`src/rtl/mmio_bridge_if.sv`:
```
`default_nettype none
// ============================================================================
//  mmio_bridge_if
//  CPU-side request bus and IO-channel bus seen by the MMIO bridge.
//  Revision: 1.0
// ============================================================================
interface mmio_bridge_if #(
    parameter int N_CH = 4
) ();
    logic                   cpu_rd;
    logic                   cpu_wr;
    logic [31:0]            cpu_addr;
    logic [31:0]            cpu_wdata;
    logic [31:0]            cpu_rdata;
    logic                   cpu_stall;
    logic                   cpu_err;

    logic [N_CH-1:0]        io_sel;
    logic                   io_rd;
    logic                   io_wr;
    logic [31:0]            io_wdata;
    logic [32*N_CH-1:0]     io_rdata;
    logic [N_CH-1:0]        io_ready;

    // Bridge view: serves CPU requests and drives the IO channels.
    modport slave (
        input  cpu_rd, cpu_wr, cpu_addr, cpu_wdata,
        output cpu_rdata, cpu_stall, cpu_err,
        output io_sel, io_rd, io_wr, io_wdata,
        input  io_rdata, io_ready
    );

    // Environment view: CPU stage plus the peripheral channels.
    modport master (
        output cpu_rd, cpu_wr, cpu_addr, cpu_wdata,
        input  cpu_rdata, cpu_stall, cpu_err,
        input  io_sel, io_rd, io_wr, io_wdata,
        output io_rdata, io_ready
    );
endinterface
`default_nettype wire

```
`src/rtl/mmio_bridge.sv`:
```
`default_nettype none
// ============================================================================
//  mmio_bridge
//  Routes CPU loads/stores to data memory (zero stall) or to N_CH MMIO
//  channels through a registered request/ready handshake with timeout.
//  Revision: 1.0
// ============================================================================
module mmio_bridge #(
    parameter int          N_CH         = 4,
    parameter logic [31:0] IO_BASE      = 32'hFFFF_FC00,
    parameter int          CH_SPAN_LOG2 = 4,
    parameter int          TIMEOUT      = 255
) (
    input  wire logic        clk,
    input  wire logic        rst_n,
    mmio_bridge_if.slave     bus,
    output logic             mem_rd,
    output logic             mem_wr,
    input  wire logic [31:0] mem_rdata
);

    localparam logic [32:0] c_win_size  = 33'(N_CH) << CH_SPAN_LOG2;
    localparam logic [31:0] c_span_mask = 32'((64'd1 << CH_SPAN_LOG2) - 64'd1);
    localparam logic [15:0] c_cnt_last  = 16'(TIMEOUT - 1);

    typedef enum logic [1:0] {
        S_IDLE    = 2'd0,
        S_IO_WAIT = 2'd1,
        S_DONE    = 2'd2
    } state_t;

    state_t             state_q, state_d;
    logic [N_CH-1:0]    io_sel_q, io_sel_d;
    logic               io_rd_q, io_rd_d;
    logic               io_wr_q, io_wr_d;
    logic [31:0]        io_wdata_q, io_wdata_d;
    logic [31:0]        rdata_q, rdata_d;
    logic               err_q, err_d;
    logic [15:0]        cnt_q, cnt_d;

    logic [32:0]        w_offset;
    logic               w_high;
    logic               w_mapped;
    logic [N_CH-1:0]    w_onehot;
    logic               w_ready;
    logic [31:0]        w_slice_masked [N_CH];
    logic [31:0]        w_sel_rdata;
    logic [31:0]        w_cpu_rdata;
    logic               w_cpu_stall;
    logic               w_cpu_err;

    // Everything at or above IO_BASE belongs to the IO side, mapped or not.
    assign w_offset = {1'b0, bus.cpu_addr} - {1'b0, IO_BASE};
    assign w_high   = (bus.cpu_addr >= IO_BASE);
    assign w_mapped = w_high && (w_offset < c_win_size)
                      && ((w_offset[31:0] & c_span_mask) == 32'd0);

    for (genvar k = 0; k < N_CH; k++) begin : g_ch
        assign w_onehot[k]       = ((w_offset[31:0] >> CH_SPAN_LOG2) == 32'(k));
        assign w_slice_masked[k] = bus.io_rdata[32*k +: 32] & {32{io_sel_q[k]}};
    end

    // io_sel_q is one-hot, so OR-ing the masked slices selects one channel.
    always_comb begin
        w_sel_rdata = '0;
        for (int k = 0; k < N_CH; k++) begin
            w_sel_rdata = w_sel_rdata | w_slice_masked[k];
        end
    end

    assign w_ready = |(bus.io_ready & io_sel_q);

    always_comb begin
        state_d     = state_q;
        io_sel_d    = io_sel_q;
        io_rd_d     = io_rd_q;
        io_wr_d     = io_wr_q;
        io_wdata_d  = io_wdata_q;
        rdata_d     = rdata_q;
        err_d       = err_q;
        cnt_d       = cnt_q;
        mem_rd      = 1'b0;
        mem_wr      = 1'b0;
        w_cpu_rdata = 32'd0;
        w_cpu_stall = 1'b0;
        w_cpu_err   = 1'b0;

        case (state_q)
            S_IDLE: begin
                err_d   = 1'b0;
                rdata_d = 32'd0;
                if (bus.cpu_rd || bus.cpu_wr) begin
                    if ((bus.cpu_rd && bus.cpu_wr) || (w_high && !w_mapped)) begin
                        w_cpu_stall = 1'b1;
                        err_d       = 1'b1;
                        state_d     = S_DONE;
                    end else if (w_high) begin
                        w_cpu_stall = 1'b1;
                        io_sel_d    = w_onehot;
                        io_rd_d     = bus.cpu_rd;
                        io_wr_d     = bus.cpu_wr;
                        io_wdata_d  = bus.cpu_wdata;
                        cnt_d       = 16'd0;
                        state_d     = S_IO_WAIT;
                    end else begin
                        mem_rd      = bus.cpu_rd;
                        mem_wr      = bus.cpu_wr;
                        w_cpu_rdata = bus.cpu_rd ? mem_rdata : 32'd0;
                    end
                end
            end

            S_IO_WAIT: begin
                w_cpu_stall = 1'b1;
                if (w_ready) begin
                    rdata_d  = io_rd_q ? w_sel_rdata : 32'd0;
                    err_d    = 1'b0;
                    io_sel_d = '0;
                    io_rd_d  = 1'b0;
                    io_wr_d  = 1'b0;
                    state_d  = S_DONE;
                end else if (cnt_q == c_cnt_last) begin
                    rdata_d  = 32'd0;
                    err_d    = 1'b1;
                    io_sel_d = '0;
                    io_rd_d  = 1'b0;
                    io_wr_d  = 1'b0;
                    state_d  = S_DONE;
                end else begin
                    cnt_d = cnt_q + 16'd1;
                end
            end

            S_DONE: begin
                // CPU advances on this edge; the held request is not re-decoded.
                w_cpu_rdata = rdata_q;
                w_cpu_err   = err_q;
                err_d       = 1'b0;
                rdata_d     = 32'd0;
                state_d     = S_IDLE;
            end

            default: begin
                state_d = S_IDLE;
            end
        endcase
    end

    always_ff @(posedge clk or negedge rst_n) begin
        if (!rst_n) begin
            state_q    <= S_IDLE;
            io_sel_q   <= '0;
            io_rd_q    <= 1'b0;
            io_wr_q    <= 1'b0;
            io_wdata_q <= 32'd0;
            rdata_q    <= 32'd0;
            err_q      <= 1'b0;
            cnt_q      <= 16'd0;
        end else begin
            state_q    <= state_d;
            io_sel_q   <= io_sel_d;
            io_rd_q    <= io_rd_d;
            io_wr_q    <= io_wr_d;
            io_wdata_q <= io_wdata_d;
            rdata_q    <= rdata_d;
            err_q      <= err_d;
            cnt_q      <= cnt_d;
        end
    end

    assign bus.cpu_rdata = w_cpu_rdata;
    assign bus.cpu_stall = w_cpu_stall;
    assign bus.cpu_err   = w_cpu_err;
    assign bus.io_sel    = io_sel_q;
    assign bus.io_rd     = io_rd_q;
    assign bus.io_wr     = io_wr_q;
    assign bus.io_wdata  = io_wdata_q;

endmodule
`default_nettype wire

```
`src/flat_wrapper.sv`:
```
// flat-port wrapper written by rule: the top's interface ports become plain ports
module mmio_bridge_flat 
#(
    parameter int          N_CH         = 4,
    parameter logic [31:0] IO_BASE      = 32'hFFFF_FC00,
    parameter int          CH_SPAN_LOG2 = 4,
    parameter int          TIMEOUT      = 255
)
  (clk, rst_n, mem_rd, mem_wr, mem_rdata, bus_cpu_rd, bus_cpu_wr, bus_cpu_addr, bus_cpu_wdata, bus_cpu_rdata, bus_cpu_stall, bus_cpu_err, bus_io_sel, bus_io_rd, bus_io_wr, bus_io_wdata, bus_io_rdata, bus_io_ready);
  mmio_bridge_if #(.N_CH(N_CH)) bus_i ();
  input  wire logic clk;
  input  wire logic rst_n;
  output logic mem_rd;
  output logic mem_wr;
  input  wire logic [31:0] mem_rdata;
  input wire logic [$bits(bus_i.cpu_rd)-1:0] bus_cpu_rd;
  input wire logic [$bits(bus_i.cpu_wr)-1:0] bus_cpu_wr;
  input wire logic [$bits(bus_i.cpu_addr)-1:0] bus_cpu_addr;
  input wire logic [$bits(bus_i.cpu_wdata)-1:0] bus_cpu_wdata;
  output wire logic [$bits(bus_i.cpu_rdata)-1:0] bus_cpu_rdata;
  output wire logic [$bits(bus_i.cpu_stall)-1:0] bus_cpu_stall;
  output wire logic [$bits(bus_i.cpu_err)-1:0] bus_cpu_err;
  output wire logic [$bits(bus_i.io_sel)-1:0] bus_io_sel;
  output wire logic [$bits(bus_i.io_rd)-1:0] bus_io_rd;
  output wire logic [$bits(bus_i.io_wr)-1:0] bus_io_wr;
  output wire logic [$bits(bus_i.io_wdata)-1:0] bus_io_wdata;
  input wire logic [$bits(bus_i.io_rdata)-1:0] bus_io_rdata;
  input wire logic [$bits(bus_i.io_ready)-1:0] bus_io_ready;
  assign bus_i.cpu_rd = bus_cpu_rd;
  assign bus_i.cpu_wr = bus_cpu_wr;
  assign bus_i.cpu_addr = bus_cpu_addr;
  assign bus_i.cpu_wdata = bus_cpu_wdata;
  assign bus_cpu_rdata = bus_i.cpu_rdata;
  assign bus_cpu_stall = bus_i.cpu_stall;
  assign bus_cpu_err = bus_i.cpu_err;
  assign bus_io_sel = bus_i.io_sel;
  assign bus_io_rd = bus_i.io_rd;
  assign bus_io_wr = bus_i.io_wr;
  assign bus_io_wdata = bus_i.io_wdata;
  assign bus_i.io_rdata = bus_io_rdata;
  assign bus_i.io_ready = bus_io_ready;
  mmio_bridge #(.N_CH(N_CH), .IO_BASE(IO_BASE), .CH_SPAN_LOG2(CH_SPAN_LOG2), .TIMEOUT(TIMEOUT)) u_core (.clk(clk), .rst_n(rst_n), .bus(bus_i), .mem_rd(mem_rd), .mem_wr(mem_wr), .mem_rdata(mem_rdata));
endmodule
```
`config.mk`:
```
export PLATFORM = ihp-sg13g2
export DESIGN_NAME = mmio_bridge_flat
export DESIGN_NICKNAME = d
export VERILOG_FILES = /design/src/rtl/mmio_bridge_if.sv /design/src/rtl/mmio_bridge.sv /design/src/flat_wrapper.sv
export SDC_FILE = /design/constraint.sdc
export NUM_CORES = 1
export LEC_CHECK = 0
export BUFFER_PORTS_ARGS = -buffer_cell sg13g2_buf_1
export CORE_MARGIN = 20
export CORE_UTILIZATION = 40
export CTS_CLUSTER_SIZE = 8
export DETAILED_ROUTE_END_ITERATION = 6
export PLACE_DENSITY = 0.82
export SYNTH_ARGS = -nofsm -noshare
export SYNTH_HDL_FRONTEND = slang
export SYNTH_SLANG_ARGS = --single-unit
```
`constraint.sdc`:
```
create_clock -name clk -period 3.2 [get_ports clk]
set_input_delay 0 -clock clk [delete_from_list [all_inputs] [get_ports clk]]
set_output_delay 0 -clock clk [all_outputs]
set_load 0.05 [all_outputs]
```
==> flow_summary.toml, run 1 <==
[critical_path]
critical_path.most_common_cell = "sg13g2_buf_1"
worst-r2r-setup-slack_ps = 1390
cp_slowest_stage_delay_ps = 270
timing.critical_path.depth = 7
cpMaxStageDelayCell = "sg13g2_buf_1"
timing.critical_path.max_delay_family = "buffers and inverters"
reg2regPathDepth = 8
worst-endpoint-required_ps = 3200
reg2reg_to = "u_core.rdata_q[28]"
worstSetupStartpointType = "register"
crit_path_cell_trace = "nor2_1 > nand2_1 > nor3_2 > buf_1 > buf_1 > a21o_1 > buf_1"
setup.worst_path.end_class = "primary output"
r2r-start = "u_core.cnt_q[6]"
path_buf_inv = 3
worstPathMaxFanout = 8
timing_worst_setup_path_type = "register to primary output"
worstPathArrival_ps = 1870

[power_and_ir_drop]
leakagePower_nw = 644
p_per_cell_area_mw_per_mm2 = 221
power.switching_mw = 0.446
clockPowerShare_pct = 39.5
sw_share_pct = 16.0
internal_power_mw = 2.34
sequentialPowerShare_pct = 53.9
ir_drop_v = 0.00610
comb_power_share_pct = 6.6

[clocking]
clk_latency_ps = 290
cts_tree = "done"
clkSinkCount = 89
cts.htree.levels = 4
clock_transition_time_at_the_flip_flop_clock_pins_of_the_worst_setup_and_hold_paths_ps = 30
postCtsResizedCells = 0
clock_tree.root_cell = "sg13g2_buf_8"
cts_buffer_depth = 2
cts_made_buffers = 17

[cells_and_area]
regArea_mm2 = 0.00436
nets = 1116
antenna_cells = 0
layout-drive-gt1-share_pct = 2.59
flow.area_growth_from_synthesis_pct = 41.0
footprint_of_the_multi_input_gates_mm2 = 0.00409
mostFrequentLayoutCells = "sg13g2_buf_1 (368), sg13g2_dfrbpq_1 (89), sg13g2_a22oi_1 (68), sg13g2_a21o_1 (65), sg13g2_a21oi_1 (46)"
layout_commonest_cell = "sg13g2_buf_1"
layout.filler_cells = 1089

[hold_path]
timing.hold.worst.class = "primary input to register"
min_from = "bus_io_rdata[62]"
hold-path-cell-count = 4
min_delay_worst_endpoint = "u_core.rdata_q[30]"

[global_route]
grt_pass1_vias = 5511
grt_usage_pct = 10.0
pin_count_of_the_biggest_net_entering_global_routing = 17
global_route.overflow_total = 0
grt_antenna_before_repair = 0
grt_first_pass_wirelength_mm = 40.7

[floorplan]
die_area_mm2 = 0.0359
die_width_um = 189
fp.dieH_um = 189
number_of_tap_cells_inserted = 0
floorplan.io_pins = 306
placementRows = 38
core_area_mm2 = 0.0214
initial_core_util_pct = 41.7

[yosys]
synthSimpleGateAreaFrac_pct = 13.0
synth_area_mm2 = 0.00894
synthXorXnorAreaFrac_pct = 1.14
synth_comb_area_leader = "compound AO/OA/AOI/OAI gates"
synth-seq-area-share_pct = 48.8
number_of_synthesized_register_bits = 89
synth_cell_types = 34
synth_mux_area_share_pct = 7.31
syn_avg_cell_area_um2 = 17.7
syn_nets = 736
netlist_instances = 504
synth-compound-area-share_pct = 24.3
ys_warn_count = 1

[placement]
dp_slack_ps = 1380
numPortBuffers = 305
place.gp.congestion = 0.651
hpwl_mm = 22.2

[route]
drtIter0Drc = 276
post_drt_via_cell_ratio = 6.00
routed-wl-metal4_um = 854
drt-wirelength-per-cell_um = 31.1
remaining_drc_errors = 0
metal3_wirelength_mm = 14.3
drtPass1Iterations = 5
postRouteAntennaNets = 0
vias = 5330
wl_metal2_mm = 12.4
detail_route.wirelength_mm = 27.6

[sta]
pins_over_their_fanout_limit = 1
grt_setup_unrepaired = "false"
slew_violations = 0
setup_total_negative_slack_ps = 0
finalHoldViolations = 0
setup_viol = 0
period_share_pct = 58.4
maxClockFrequency_ghz = 0.535
timing.max_slew.rel_slack_pct = 80.0
post-route-min-period_ps = 1870
layout_setup_ws_ps = 1330
worst-slew-pin-transition_ps = 502
fin_skew_ps = 4.22
final.hold.worst_slack_ps = 17.1

[run_status]
failed_checks = "fanout limit"
outcome = "complete, but fails checks"

[job]
max_cap_violations = 0
-- Yosys cell counts --
master,count,area [µm²]
sg13g2_a21o_1,65,826
sg13g2_a21oi_1,46,417
sg13g2_a21oi_2,1,14.5
sg13g2_a221oi_1,1,14.5
sg13g2_a22oi_1,68,738
sg13g2_and2_1,39,354
sg13g2_and3_1,2,25.4
sg13g2_and4_1,1,14.5
sg13g2_buf_1,29,210
sg13g2_buf_2,11,99.8
sg13g2_buf_4,3,43.5
sg13g2_buf_8,3,70.8
sg13g2_dfrbpq_1,89,4360
sg13g2_inv_1,11,59.9
sg13g2_mux2_1,36,653
sg13g2_nand2_1,8,58.1
sg13g2_nand2b_1,1,9.07
sg13g2_nand3_1,10,90.7
sg13g2_nand3b_1,2,25.4
sg13g2_nand4_1,7,76.2
sg13g2_nor2_1,11,79.8
sg13g2_nor2b_1,1,9.07
sg13g2_nor3_1,7,63.5
sg13g2_nor3_2,1,16.3
sg13g2_nor4_1,3,32.7
sg13g2_nor4_2,1,21.8
sg13g2_o21ai_1,18,163
sg13g2_or2_1,3,27.2
sg13g2_or3_1,10,127
sg13g2_or3_2,1,14.5
sg13g2_or4_1,7,102
sg13g2_or4_2,1,16.3
sg13g2_xnor2_1,1,14.5
sg13g2_xor2_1,6,87.1
-- power by group through the flow --
stage	combinational [mW]	sequential [mW]	clock, mW
final	0.184	1.50	1.10
after global routing	0.197	1.50	1.16
after CTS	0.181	1.50	1.12
after detailed placement	0.152	1.52	0
after global placement	0.150	1.52	0
after floorplan	0.0536	1.52	0
-- worst max path at each step --
stage                         startpoint                      end  slack, ps
finish                 u_core.state_q[0]        bus_cpu_rdata[22]       1330
global route           u_core.state_q[0]        bus_cpu_rdata[22]       1140
CTS                    u_core.state_q[0]        bus_cpu_rdata[22]       1280
detailed placement       u_core.cnt_q[6]       u_core.rdata_q[28]       1380
global placement         bus_cpu_addr[8]  u_core.bus.io_wdata[28]       1460
floorplan           u_core.bus.io_sel[1]     u_core.bus.io_sel[0]       1870
-- layout make-up --
class | count | area share [%]
clock buffers | 17 | 5.95
clock inverters | 7 | 0.302
multi-input cells | 358 | 32.5
repair buffers | 407 | 26.2
inverters | 11 | 0.475
flip-flops and latches | 89 | 34.6
-- registers in the layout (all words and copies together), names as in the netlist --
name                 flops
u_core.state_q           2
u_core.rdata_q          32
u_core.bus.io_wr         1
u_core.err_q             1
u_core.bus.io_wdata     32
u_core.bus.io_sel        4
u_core.cnt_q            16
u_core.bus.io_rd         1
-- tightest hold or removal path, delay by kind of cell --
| family | cells | cell delay (ps) |
|---|---|---|
| compound gates | 3 | 220 |
| buf+inv | 1 | 50 |
-- repair_timing --
action | 4_1_cts | 5_1_grt
endpoints found under the hold margin | 41 | 0
setup buffers | 0 | 0
hold buffers | 38 | 0
-- routing by layer --
layer | global-route usage (%) | up-vias
Metal3 | 18.1 | 177
Metal5 | 0 | -
Metal1 | - | 2700
Metal2 | 22.3 | 2451
Metal4 | 0.0868 | 2
-- logic make-up after synthesis --
logic type | Yosys count
mux | 36
xor+xnor | 7
compound gates | 199
buf+inv | 57
simple gates | 116
flops | 89
-- per-stage QoR --
step / utilization (%) / cells / total power, mW / cell area, µm²
floorplan: - / 504 / 1.57 / 8940
global placement: 52.2 / 827 / 1.66 / 11200
detailed placement: 52.2 / 827 / 1.67 / 11200
CTS: 58.8 / 889 / 2.80 / 12600
global route: 58.8 / 889 / 2.86 / 12600
finish: 58.8 / 889 / 2.79 / 12600
(Power assumes the default switching activity.)
==> run 2, diff against run 1 <==
Settings changed: PLACE_DENSITY 0.82 to 0.85.
Clock period 3.2 ns to 1.7 ns, I/O delays scaled along.
==> flow_summary.toml, run 2 (synthesis gave the netlist of run 1 again) <==
[run_status]
failed_checks = "fanout limit"
outcome = "complete, but fails checks"

[hold_path]
min_from = "bus_io_rdata[51]"
min_delay_worst_endpoint = "u_core.rdata_q[19]"
hold-path-cell-count = 4
timing.hold.worst.class = "primary input to register"

[sta]
fin_skew_ps = 8.56
setup_viol = 0
worst-slew-pin-transition_ps = 296
timing.max_slew.rel_slack_pct = 88.2
maxClockFrequency_ghz = 0.608
pins_over_their_fanout_limit = 1
slew_violations = 0
period_share_pct = 96.7
post-route-min-period_ps = 1640
finalHoldViolations = 0
layout_setup_ws_ps = 56.4

[cells_and_area]
layout-drive-gt1-share_pct = 3.36
flow.area_growth_from_synthesis_pct = 45.6
antenna_cells = 0
post-route-cell-area_mm2 = 0.0130
mostFrequentLayoutCells = "sg13g2_buf_1 (377), sg13g2_dfrbpq_1 (88), sg13g2_a22oi_1 (68), sg13g2_a21o_1 (65), sg13g2_dlygate4sd3_1 (55)"
layout_commonest_cell = "sg13g2_buf_1"
nets = 1149
final_cells = 922

[critical_path]
reg2reg_to = "u_core.rdata_q[21]"
setup.worst_path.end_class = "register"
reg2regPathDepth = 7
worstPathMaxFanout = 8
crit_path_cell_trace = "nor2b_1 > nand3b_1 > buf_1 > buf_2 > a21oi_1 > dlygate4sd3_1 > a21o_1"
worst-endpoint-required_ps = 1880
path_buf_inv = 3
timing_worst_setup_path_type = "register to register"
cpMaxStageDelayCell = "sg13g2_dlygate4sd3_1"
worstPathArrival_ps = 1820
r2r-start = "u_core.state_q[0]"
cp_slowest_stage_delay_ps = 400
worst-r2r-setup-slack_ps = 60
timing.critical_path.depth = 7
timing.critical_path.max_delay_family = "buffers and inverters"
worstSetupStartpointType = "register"

[floorplan]
placementRows = 38
fp.dieH_um = 189
floorplan.io_pins = 306
core_area_mm2 = 0.0214
die_width_um = 189
die_area_mm2 = 0.0359
initial_core_util_pct = 41.7
number_of_tap_cells_inserted = 0

[route]
remaining_drc_errors = 0
detail_route.wirelength_mm = 29.5
drtIter0Drc = 330
drt-wirelength-per-cell_um = 32.0
drtPass1Iterations = 5
vias = 5565
post_drt_via_cell_ratio = 6.04
postRouteAntennaNets = 0

[placement]
place.gp.congestion = 0.659
dp_cells = 843
hpwl_mm = 22.7
dp_slack_ps = 184
postPlaceCellArea_mm2 = 0.0113
numPortBuffers = 305

[job]
max_cap_violations = 0

[clocking]
cts_post_setup_buffers_inserted = 0
clock_tree.root_cell = "sg13g2_buf_8"
cts_made_buffers = 17
cts.htree.levels = 4
clkSinkCount = 89
cts_tree = "done"
clock_transition_time_at_the_flip_flop_clock_pins_of_the_worst_setup_and_hold_paths_ps = 30
clk_latency_ps = 300
cts_buffer_depth = 2

[global_route]
grt_usage_pct = 10.5
pin_count_of_the_biggest_net_entering_global_routing = 17
grt_pass1_vias = 5680
grt_antenna_before_repair = 0
grt_first_pass_wirelength_mm = 42.3
global_route.overflow_total = 0

[power_and_ir_drop]
ir_drop_v = 0.00785
total_power_mw = 5.28
leakagePower_nw = 629
p_per_cell_area_mw_per_mm2 = 405
-- run 2: cell count changes in the layout (fill, tap and decap cells not counted) --
cell	delta
sg13g2_dlygate4sd3_1	+17
sg13g2_buf_1	+9
sg13g2_buf_2	+6
sg13g2_buf_4	+1
sg13g2_dfrbpq_1	-1
sg13g2_dfrbpq_2	+1
-- run 2: what timing repair did --
action,in CTS,in global routing
endpoints found under the setup margin,0,21
resized for setup,0,5
endpoints found under the hold margin,49,3
hold buffers,51,4
-- run 2: cell type report --
type	count	area (µm²)
sequential	89	4360
multi-input combinational	358	4090
clock buffer	17	749
inverter	11	59.9
timing repair buffer	440	3710
clock inverter	7	38.1
fill	1057	8430
-- run 2: worst min-delay path: stages --
cell            delay [ps]
sg13g2_buf_1            50
sg13g2_a22oi_1          70
sg13g2_a21oi_1          80
sg13g2_a21o_1           70
-- run 2: how the worst max path moves through the flow --
stage	from	slack (ps)	endpoint
floorplan	u_core.bus.io_sel[1]	370	u_core.bus.io_sel[0]
global placement	bus_cpu_addr[8]	240	u_core.bus.io_wdata[30]
detailed placement	bus_cpu_addr[8]	180	u_core.bus.io_wdata[31]
CTS	u_core.bus.io_sel[1]	40	u_core.rdata_q[22]
global route	u_core.state_q[0]	-4	u_core.rdata_q[22]
finish	u_core.state_q[0]	60	u_core.rdata_q[21]
-- run 2: power breakdown --
part,switching [mW],internal (mW)
logic,0.189,0.182
registers,0.00152,2.82
clock network,0.658,1.42
-- run 2: metal layers --
layer	global-route usage [%]	wire length [µm]	vias up
Metal5	0	23	-
Metal4	0.223	1390	4
Metal3	17.7	14200	202
Metal2	24.9	13900	2589
Metal1	-	-	2770
-- run 2: stage by stage --
| stage | utilization [%] | hold slack, ps | TNS, ps |
|---|---|---|---|
| floorplan | - | 97.0 | 0 |
| global placement | 52.8 | 187 | 0 |
| detailed placement | 52.8 | 190 | 0 |
| CTS | 60.3 | 0.0576 | 0 |
| global route | 60.7 | 3.55 | -3.86 |
| finish | 60.7 | 15.3 | 0 |
==> run 3, diff against run 2 <==
Settings changed: MAX_ROUTING_LAYER set to Metal4.
==> flow_summary.toml, run 3 (synthesis gave the netlist of run 1 again) <==
[floorplan]
die_width_um = 189
floorplan.io_pins = 306
core_area_mm2 = 0.0214
placementRows = 38
number_of_tap_cells_inserted = 0
die_area_mm2 = 0.0359
fp.dieH_um = 189
initial_core_util_pct = 41.7

[sta]
post-route-min-period_ps = 1630
setup_viol = 0
slew_violations = 0
setup_total_negative_slack_ps = 0
fin_skew_ps = 10.1
finalHoldViolations = 0
timing.max_slew.rel_slack_pct = 87.9
grt_setup_unrepaired = "false"
worst-slew-pin-transition_ps = 304
maxClockFrequency_ghz = 0.614
pins_over_their_fanout_limit = 1
period_share_pct = 95.8

[route]
drtPass1Iterations = 5
remaining_drc_errors = 0
drt-wirelength-per-cell_um = 32.1
vias = 5676
drtIter0Drc = 362
detail_route.wirelength_mm = 29.7
post_drt_via_cell_ratio = 6.14
postRouteAntennaNets = 0

[critical_path]
r2r-start = "u_core.state_q[0]"
worst-r2r-setup-slack_ps = 70
setup.worst_path.end = "u_core.rdata_q[22]"
timing_worst_setup_path_type = "register to register"
worst_setup_path_startpoint = "u_core.state_q[0]"
worstPathArrival_ps = 1810
reg2regPathDepth = 7
reg2reg_to = "u_core.rdata_q[22]"
setup.worst_path.end_class = "register"
worstPathMaxFanout = 8
worstSetupStartpointType = "register"
worst-endpoint-required_ps = 1890

[cells_and_area]
mostFrequentLayoutCells = "sg13g2_buf_1 (377), sg13g2_dfrbpq_1 (88), sg13g2_a22oi_1 (68), sg13g2_a21o_1 (65), sg13g2_dlygate4sd3_1 (57)"
flow.area_growth_from_synthesis_pct = 46.0
antenna_cells = 0
final_cells = 924
nets = 1151
layout_commonest_cell = "sg13g2_buf_1"
layout-drive-gt1-share_pct = 3.35

[global_route]
grt_pass1_vias = 5742
global_route.overflow_total = 0
grt_first_pass_wirelength_mm = 42.3
pin_count_of_the_biggest_net_entering_global_routing = 17
grt_usage_pct = 14.5
grt_antenna_before_repair = 0

[hold_path]
timing.hold.worst.class = "primary input to register"

[clocking]
cts_buffer_depth = 2
clkSinkCount = 89
cts_post_setup_buffers_inserted = 0
cts.htree.levels = 4
clock_transition_time_at_the_flip_flop_clock_pins_of_the_worst_setup_and_hold_paths_ps = 30
clock_tree.root_cell = "sg13g2_buf_8"
cts_made_buffers = 17
cts_tree = "done"
clk_latency_ps = 300

[power_and_ir_drop]
leakagePower_nw = 629
ir_drop_v = 0.00780
p_per_cell_area_mw_per_mm2 = 405

[job]
max_cap_violations = 0

[run_status]
outcome = "complete, but fails checks"
failed_checks = "fanout limit"

[placement]
numPortBuffers = 305
hpwl_mm = 22.7
dp_cells = 843
place.gp.congestion = 0.833
[run 3: worst max-delay path: stages (launching register included)]
cell and delay (ps):
sg13g2_dfrbpq_1 250, sg13g2_nor2b_1 280, sg13g2_nand3b_1 160, sg13g2_buf_1 140
sg13g2_buf_2 130, sg13g2_a21oi_1 100, sg13g2_dlygate4sd3_1 400, sg13g2_a21o_1 70
[run 3: area by class of cell]
cell class	instances	area, µm²
clock buffers	17	749
clock inverters	7	38.1
flip-flops and latches	89	4360
repair buffers	442	3740
fillers	1052	8400
multi-input cells	358	4090
inverters	11	59.9
[run 3: worst min-delay path by stage]
stage                            from                 endpoint  depth (start not counted)
floorplan                       rst_n         u_core.bus.io_rd                          0
global placement     bus_cpu_wdata[9]   u_core.bus.io_wdata[9]                          2
detailed placement  bus_cpu_wdata[19]  u_core.bus.io_wdata[19]                          2
CTS                  bus_io_rdata[24]       u_core.rdata_q[24]                          4
global route         bus_io_rdata[87]       u_core.rdata_q[23]                          4
finish              bus_io_rdata[104]        u_core.rdata_q[8]                          4
[run 3: layer usage]
layer   wire, µm  global-route usage [%]  vias to the layer above
Metal1         -                       -                     2775
Metal2     14000                    24.6                     2642
Metal3     14200                    17.8                      259
Metal4      1470                   0.223                        0
Metal5         0                       -                        -
[run 3: timing repair]
action / in CTS / in global routing
endpoints found under the setup margin: 0 / 17
endpoints found under the hold margin: 49 / 3
hold buffers: 51 / 6
gates resized for setup: 0 / 5
[run 3: metrics by stage]
step	hold WS [ps]	utilization [%]	power [mW]	instance area [µm²]	worst slack, ps
4_1_cts	0.0576	60.3	5.30	12900	41.5
5_1_grt	2.87	60.8	5.42	13000	8.93
3_3_place_gp	187	52.8	3.14	11300	238
3_5_place_dp	190	52.8	3.14	11300	184
6_report	11.5	60.8	5.28	13000	72.0
2_1_floorplan	97.0	-	2.95	8940	368
[run 3: power by group]
part | switching (mW) | internal (mW)
registers | 0.00155 | 2.82
clock network | 0.660 | 1.42
logic | 0.190 | 0.183
total | 0.851 | 4.43
